===== config.mk =====
export PLATFORM = ihp-sg13g2
export DESIGN_NAME = multi_decode_stage
export DESIGN_NICKNAME = d
export VERILOG_FILES = /design/src/rtl/decode_pkg.sv /design/src/rtl/rv32i_field_decoder.sv /design/src/rtl/multi_decode_stage.sv
export SDC_FILE = /design/constraint.sdc
export NUM_CORES = 1
export LEC_CHECK = 0
export BUFFER_PORTS_ARGS = -buffer_cell sg13g2_buf_2
export CAP_MARGIN = 20
export CELL_PAD_IN_SITES_DETAIL_PLACEMENT = 1
export CELL_PAD_IN_SITES_GLOBAL_PLACEMENT = 2
export CORE_UTILIZATION = 38
export CTS_BUF_LIST = sg13g2_buf_8 sg13g2_buf_16
export DETAILED_ROUTE_END_ITERATION = 16
export PLACE_DENSITY = 0.93
export SYNTH_ARGS = -nofsm -noshare
export SYNTH_HDL_FRONTEND = slang
export SYNTH_SLANG_ARGS = --single-unit
export TNS_END_PERCENT = 1

===== constraint.sdc =====
create_clock -name clk -period 2.1 [get_ports clk]
set_input_delay 0.21 -clock clk [delete_from_list [all_inputs] [get_ports clk]]
set_output_delay 0.21 -clock clk [all_outputs]
set_load 0.02 [all_outputs]

===== src/rtl/decode_pkg.sv =====
// Shared types and constants for the 3-wide RV32I decode stage.
package decode_pkg;

  localparam int DATA_WIDTH = 32;
  localparam int LANES      = 3;

  localparam logic [6:0] OPC_LUI    = 7'b0110111;
  localparam logic [6:0] OPC_AUIPC  = 7'b0010111;
  localparam logic [6:0] OPC_JAL    = 7'b1101111;
  localparam logic [6:0] OPC_JALR   = 7'b1100111;
  localparam logic [6:0] OPC_BRANCH = 7'b1100011;
  localparam logic [6:0] OPC_LOAD   = 7'b0000011;
  localparam logic [6:0] OPC_STORE  = 7'b0100011;
  localparam logic [6:0] OPC_OP_IMM = 7'b0010011;
  localparam logic [6:0] OPC_OP     = 7'b0110011;

  // One decoded micro-op as handed to rename/issue.
  typedef struct packed {
    logic [DATA_WIDTH-1:0] pc;
    logic [DATA_WIDTH-1:0] imm;
    logic [4:0]            rd;
    logic [4:0]            rs1;
    logic [4:0]            rs2;
    logic [2:0]            funct3;
    logic                  funct7b5;
    logic [6:0]            opcode;
    logic                  is_alu;
    logic                  is_branch;
    logic                  is_jal;
    logic                  is_jalr;
    logic                  is_load;
    logic                  is_store;
    logic                  is_lui;
    logic                  is_auipc;
    logic                  writes_rd;
    logic                  illegal;
    logic                  pred_taken;
  } uop_t;

  // Number of consecutive set bits starting at lane 0.
  function automatic logic [1:0] leading_ones3(input logic [2:0] v);
    logic [1:0] n;
    if (!v[0])      n = 2'd0;
    else if (!v[1]) n = 2'd1;
    else if (!v[2]) n = 2'd2;
    else            n = 2'd3;
    return n;
  endfunction

  // Lane mask with the lowest n lanes set.
  function automatic logic [2:0] thermometer3(input logic [1:0] n);
    logic [2:0] t;
    case (n)
      2'd0:    t = 3'b000;
      2'd1:    t = 3'b001;
      2'd2:    t = 3'b011;
      default: t = 3'b111;
    endcase
    return t;
  endfunction

endpackage


===== src/rtl/rv32i_field_decoder.sv =====
// Purely combinational single-instruction RV32I field splitter and classifier.
module rv32i_field_decoder
  import decode_pkg::*;
(
  input  logic [DATA_WIDTH-1:0] instruction_i,
  input  logic [DATA_WIDTH-1:0] pc_i,
  input  logic [DATA_WIDTH-1:0] imm_i,
  input  logic                  pred_taken_i,
  output uop_t                  uop_o
);

  uop_t decodedUop;
  logic [6:0] opcode;
  logic unusedInstrBits;

  assign opcode = instruction_i[6:0];

  // funct7 only matters through bit 30; the rest is carried by the immediate.
  assign unusedInstrBits = ^{instruction_i[31], instruction_i[29:25]};

  // Extract register/function fields and raise exactly one class flag or illegal.
  always_comb begin
    decodedUop            = '0;
    decodedUop.pc         = pc_i;
    decodedUop.imm        = imm_i;
    decodedUop.pred_taken = pred_taken_i;
    decodedUop.opcode     = opcode;
    decodedUop.rd         = instruction_i[11:7];
    decodedUop.funct3     = instruction_i[14:12];
    decodedUop.rs1        = instruction_i[19:15];
    decodedUop.rs2        = instruction_i[24:20];
    decodedUop.funct7b5   = instruction_i[30];
    case (opcode)
      OPC_OP, OPC_OP_IMM: decodedUop.is_alu    = 1'b1;
      OPC_BRANCH:         decodedUop.is_branch = 1'b1;
      OPC_JAL:            decodedUop.is_jal    = 1'b1;
      OPC_JALR:           decodedUop.is_jalr   = 1'b1;
      OPC_LOAD:           decodedUop.is_load   = 1'b1;
      OPC_STORE:          decodedUop.is_store  = 1'b1;
      OPC_LUI:            decodedUop.is_lui    = 1'b1;
      OPC_AUIPC:          decodedUop.is_auipc  = 1'b1;
      default:            decodedUop.illegal   = 1'b1;
    endcase
    decodedUop.writes_rd = (instruction_i[11:7] != 5'd0) &&
                           !decodedUop.is_branch && !decodedUop.is_store;
  end

  assign uop_o = decodedUop;

endmodule


===== src/rtl/multi_decode_stage.sv =====
// 3-wide decode stage: per-lane decode into a 3-entry compacting micro-op queue.
module multi_decode_stage
  import decode_pkg::*;
(
  input  logic                  clk,
  input  logic                  reset,
  input  logic                  flush,
  input  logic [2:0]            decode_valid_i,
  input  logic [DATA_WIDTH-1:0] instruction_i_0,
  input  logic [DATA_WIDTH-1:0] instruction_i_1,
  input  logic [DATA_WIDTH-1:0] instruction_i_2,
  input  logic [DATA_WIDTH-1:0] pc_i_0,
  input  logic [DATA_WIDTH-1:0] pc_i_1,
  input  logic [DATA_WIDTH-1:0] pc_i_2,
  input  logic [DATA_WIDTH-1:0] imm_i_0,
  input  logic [DATA_WIDTH-1:0] imm_i_1,
  input  logic [DATA_WIDTH-1:0] imm_i_2,
  input  logic                  branch_prediction_i_0,
  input  logic                  branch_prediction_i_1,
  input  logic                  branch_prediction_i_2,
  output logic [2:0]            decode_ready_o,
  output logic [2:0]            issue_valid_o,
  output uop_t                  uop_o_0,
  output uop_t                  uop_o_1,
  output uop_t                  uop_o_2,
  input  logic [2:0]            issue_ready_i,
  output logic [1:0]            occupancy_o
);

  uop_t       decodedUop [LANES];
  uop_t       slots_q    [LANES];
  uop_t       slots_d    [LANES];
  logic [1:0] cnt_q;
  logic [1:0] cnt_d;
  logic [1:0] acceptCount;
  logic [1:0] consumeCount;
  logic [2:0] keepCount;
  logic [2:0] fillEnd;
  logic [1:0] srcIdx;
  logic [1:0] laneIdx;

  rv32i_field_decoder u_dec0 (
    .instruction_i (instruction_i_0),
    .pc_i          (pc_i_0),
    .imm_i         (imm_i_0),
    .pred_taken_i  (branch_prediction_i_0),
    .uop_o         (decodedUop[0])
  );

  rv32i_field_decoder u_dec1 (
    .instruction_i (instruction_i_1),
    .pc_i          (pc_i_1),
    .imm_i         (imm_i_1),
    .pred_taken_i  (branch_prediction_i_1),
    .uop_o         (decodedUop[1])
  );

  rv32i_field_decoder u_dec2 (
    .instruction_i (instruction_i_2),
    .pc_i          (pc_i_2),
    .imm_i         (imm_i_2),
    .pred_taken_i  (branch_prediction_i_2),
    .uop_o         (decodedUop[2])
  );

  // Handshakes come from the registered count only, so ready never depends on issue_ready_i.
  assign decode_ready_o = thermometer3(2'd3 - cnt_q);
  assign issue_valid_o  = thermometer3(cnt_q);
  assign acceptCount    = leading_ones3(decode_valid_i & decode_ready_o);
  assign consumeCount   = leading_ones3(issue_valid_o & issue_ready_i);
  assign keepCount      = {1'b0, cnt_q} - {1'b0, consumeCount};
  assign fillEnd        = keepCount + {1'b0, acceptCount};

  // Shift out consumed entries, compact survivors to slot 0, append accepted lanes behind them.
  always_comb begin
    slots_d = '{default: '0};
    cnt_d   = cnt_q;
    srcIdx  = '0;
    laneIdx = '0;
    if (flush) begin
      cnt_d = 2'd0;
    end else begin
      cnt_d = fillEnd[1:0];
      for (int i = 0; i < LANES; i++) begin
        srcIdx  = 2'(i) + consumeCount;
        laneIdx = 2'(i) - keepCount[1:0];
        if (3'(i) < keepCount) begin
          slots_d[i] = slots_q[srcIdx];
        end else if (3'(i) < fillEnd) begin
          slots_d[i] = decodedUop[laneIdx];
        end
      end
    end
  end

  // Queue state register; reset clears every slot so idle outputs read as zero.
  always_ff @(posedge clk) begin
    if (reset) begin
      cnt_q   <= 2'd0;
      slots_q <= '{default: '0};
    end else begin
      cnt_q   <= cnt_d;
      slots_q <= slots_d;
    end
  end

  assign uop_o_0     = slots_q[0];
  assign uop_o_1     = slots_q[1];
  assign uop_o_2     = slots_q[2];
  assign occupancy_o = cnt_q;

endmodule


==> results by group <==
Worst setup path
  – CP most frequent cell: buf_1
  – Type of destination of the critical path: flip-flop
  – Critical path class: reg2reg
  – Critical path buffer and inverter count: 5
  – Critical path arrival: 2150 ps
  – Crit path required time: 2240 ps
  – CP max FO: 7
  – Critical-path top delay cell: a221oi_1
  – CP max stage delay: 330 ps
  – Crit-path leading delay family: buffers and inverters
  – CP Cell Sequence: buf_1 > nor2b_1 > a221oi_1 > buf_2 > buf_2 > buf_1 > buf_1 > and2_1 > a221oi_1 > o21ai_1
  – Startpoint Class: flip-flop

Timing
  – Final worst clock skew: 10.3 ps
  – Slew HR: 80.2%
  – Min Tclk post-route: 2010 ps
  – Max-fanout violation count: 0
  – Final worst slack: 91.5 ps
  – Final Cycle Share: 95.6%
  – FMAX: between 400 and 500 MHz
  – Slew Viols, Final: 0
  – Tightest Pin Transition: 495 ps
  – # setup viols final: 0
  – RSZ-0062 raised after global routing: yes
  – Final Hold Fails: 0

Route
  – Total vias in the final route: 21800
  – DR pass1 iterations: 5
  – Drt wl/cell: ~40 um
  – Via density: 6.62
  – Iter 0 DRT Violations: 1518
  – Routed WL: 129000 um
  – DRC: 0
  – Final ANT Viol Nets: 0

Finish
  – Nets: 3587
  – Finished Layout Cells: 3288
  – Final instance area: 0.0474 mm2
  – Area Growth Syn to Fin: 28.0%
  – Diode count: 0
  – Layout cell share with drive strength beyond 1: 23.4%
  – Fin util: 49.1%

Clocking
  – Clock sink count: between 300 and 400
  – Clock buffer depth: 3
  – Clock transition at path regs: 30 ps
  – H-Tree Level Count: 3
  – Worst-Skew Late Latency: 280 ps
  – CTS tree: built
  – Total CTS buffers: 48
  – Post-CTS Hold Fix Bufs: 0
  – CTS root buf: buf_16

Yosys
  – Yosys warnings: 1
  – Post-synth top cells: 395 x o21ai_1, 366 x mux2_1, 305 x dfrbpq_1, 285 x a22oi_1, 130 x nand2_1
  – Top area cells in the synthesized netlist: dfrbpq_1 40%, mux2_1 18%, o21ai_1 9.7%, a22oi_1 8.4%, a221oi_1 4.1%
  – Share of the synthesized area in the top cell type: 40.4%
  – Sequential-to-total area share from yosys stat: 40.4%
  – Main synth FF type: dfrbpq_1
  – Post-synth top area cell: dfrbpq_1
  – Synth Instances: 2185
  – FF+latch count, synth: 305
  – Distinct cells, synth: 36
  – Syn Std Cell Area: 0.0370 mm2
  – Most frequent cell after synthesis: o21ai_1
  – Syn Area/Cell: 17.0 um2

Global route
  – Number of global-route vias before repair: 22300
  – Total GRT Usage: 13.5%
  – GRT Residual Overflow: 0
  – First-pass GRT wire length: 186000 um
  – Largest net degree at the start of global routing: 9
  – Initial antenna violation count: 0

Floorplanning
  – Initial Utilization: a little under two fifths
  – # Taps: 0
  – Die Height: between 300 and 400 um
  – IO Count: 611
  – Core Area: 0.0966 mm2
  – # rows: a little over 80
  – Die Area: 0.121 mm2
  – Die width: 347 um

Power and ir drop
  – Leakage: 3.05 uW
  – Total Power: ~15000 uW
  – PD cells: 318 mW/mm2
  – Maximum vdd drop: 17.4 mV

Placed design
  – HPWL after detailed placement: 107000 um
  – Post-DP Area: 0.0451 mm2
  – IO Port Bufs: a little under 600
  – # placed instances: 3237
  – Post-place setup slack: 53.3 ps
  – GP Congestion: 0.627

Hold path
  – HP Class: in2reg

Run status
  – Status: completed

Job
  – Max_cap viols: 0
## area by class of cell
type,count,area [um2]
clock buffers,50,2270
clock inverters,1,5.44
fillers,6742,49200
inverters,25,143
multi-input cells,1600,18800
flip-flops and latches,305,14900
tie cells,305,2210
repair buffers,1002,9010
## layout by cell type (no fill, tap or decap)
master	netlist	layout
a21o_1	17	17
a21oi_1	68	67
a21oi_2	4	5
a221oi_1	104	104
a22oi_1	285	285
and2_1	94	94
and3_1	3	3
and4_1	1	1
buf_1	74	297
buf_16	3	50
buf_2	89	663
buf_4	46	17
buf_8	42	25
dfrbpq_1	305	305
inv_1	23	24
inv_2	1	1
inv_4	1	1
mux2_1	366	366
nand2_1	130	129
nand2_2	3	4
nand2b_1	9	9
nand2b_2	1	1
nand3_1	9	9
nand3b_1	5	5
nor2_1	38	38
nor2_2	2	2
nor2b_1	14	14
nor3_1	16	16
nor3_2	1	1
nor4_1	16	16
nor4_2	1	1
o21ai_1	395	395
or2_1	16	16
or4_1	1	1
tiehi	1	305
xor2_1	1	1
## tightest hold or removal path: cells and delay by family
| family | cells | cell delay, ps |
|---|---|---|
| AO/OA/AOI/OAI | 2 | 140 |
| buffers and inverters | 1 | 70 |
## layer usage
| metal | track usage [%] | routed length, um |
|---|---|---|
| Metal2 | 32.4 | 65000 |
| Metal3 | 21.9 | 58400 |
| Metal4 | 0.573 | 5780 |
| Metal5 | 0 | 154 |
## through the flow
| stage | TNS [ps] | hold WS, ps |
|---|---|---|
| 5_1_grt | -34.3 | 118 |
| 4_1_cts | 0 | 113 |
| 3_5_place_dp | 0 | 308 |
| 6_report | 0 | 171 |
| 2_1_floorplan | 0 | 337 |
| 3_3_place_gp | 0 | 301 |
## cells by family after synthesis
logic type / share of synthesized area, %
AOI/OAI and AO/OA: 24.5
xor gates and xnor gates: 0.0392
buffers and inverters: 8.86
DFF: 40.4
muxes: 17.9
other: 0.0196
and+or+nand+nor: 8.28
## power by group
part	internal (uW)	switching, uW
registers	8020	78.3
logic	702	910
clock network	3470	1900
total	12200	2890
## repair_timing
item | 4_1_cts | 5_1_grt
resized for setup | 0 | 6
setup buffers | 0 | 0
endpoints found under the setup margin | 0 | 98
## flip-flops by register name, summed over array words and instances, names as in the netlist
name,count
uop_o_0,101
occupancy_o,2
uop_o_2,101
uop_o_1,101
## final timing paths
kind / from / to / slack, ps / cells past startpoint
max reg2reg: occupancy_o[0] / uop_o_1[18] / 90 / 10
max: occupancy_o[0] / uop_o_1[18] / 90 / 10
min reg2reg: uop_o_2[36] / uop_o_2[36] / 310 / 2
min: imm_i_1[13] / uop_o_2[50] / 170 / 3
Note: power is estimated with default switching activity, not from simulation.
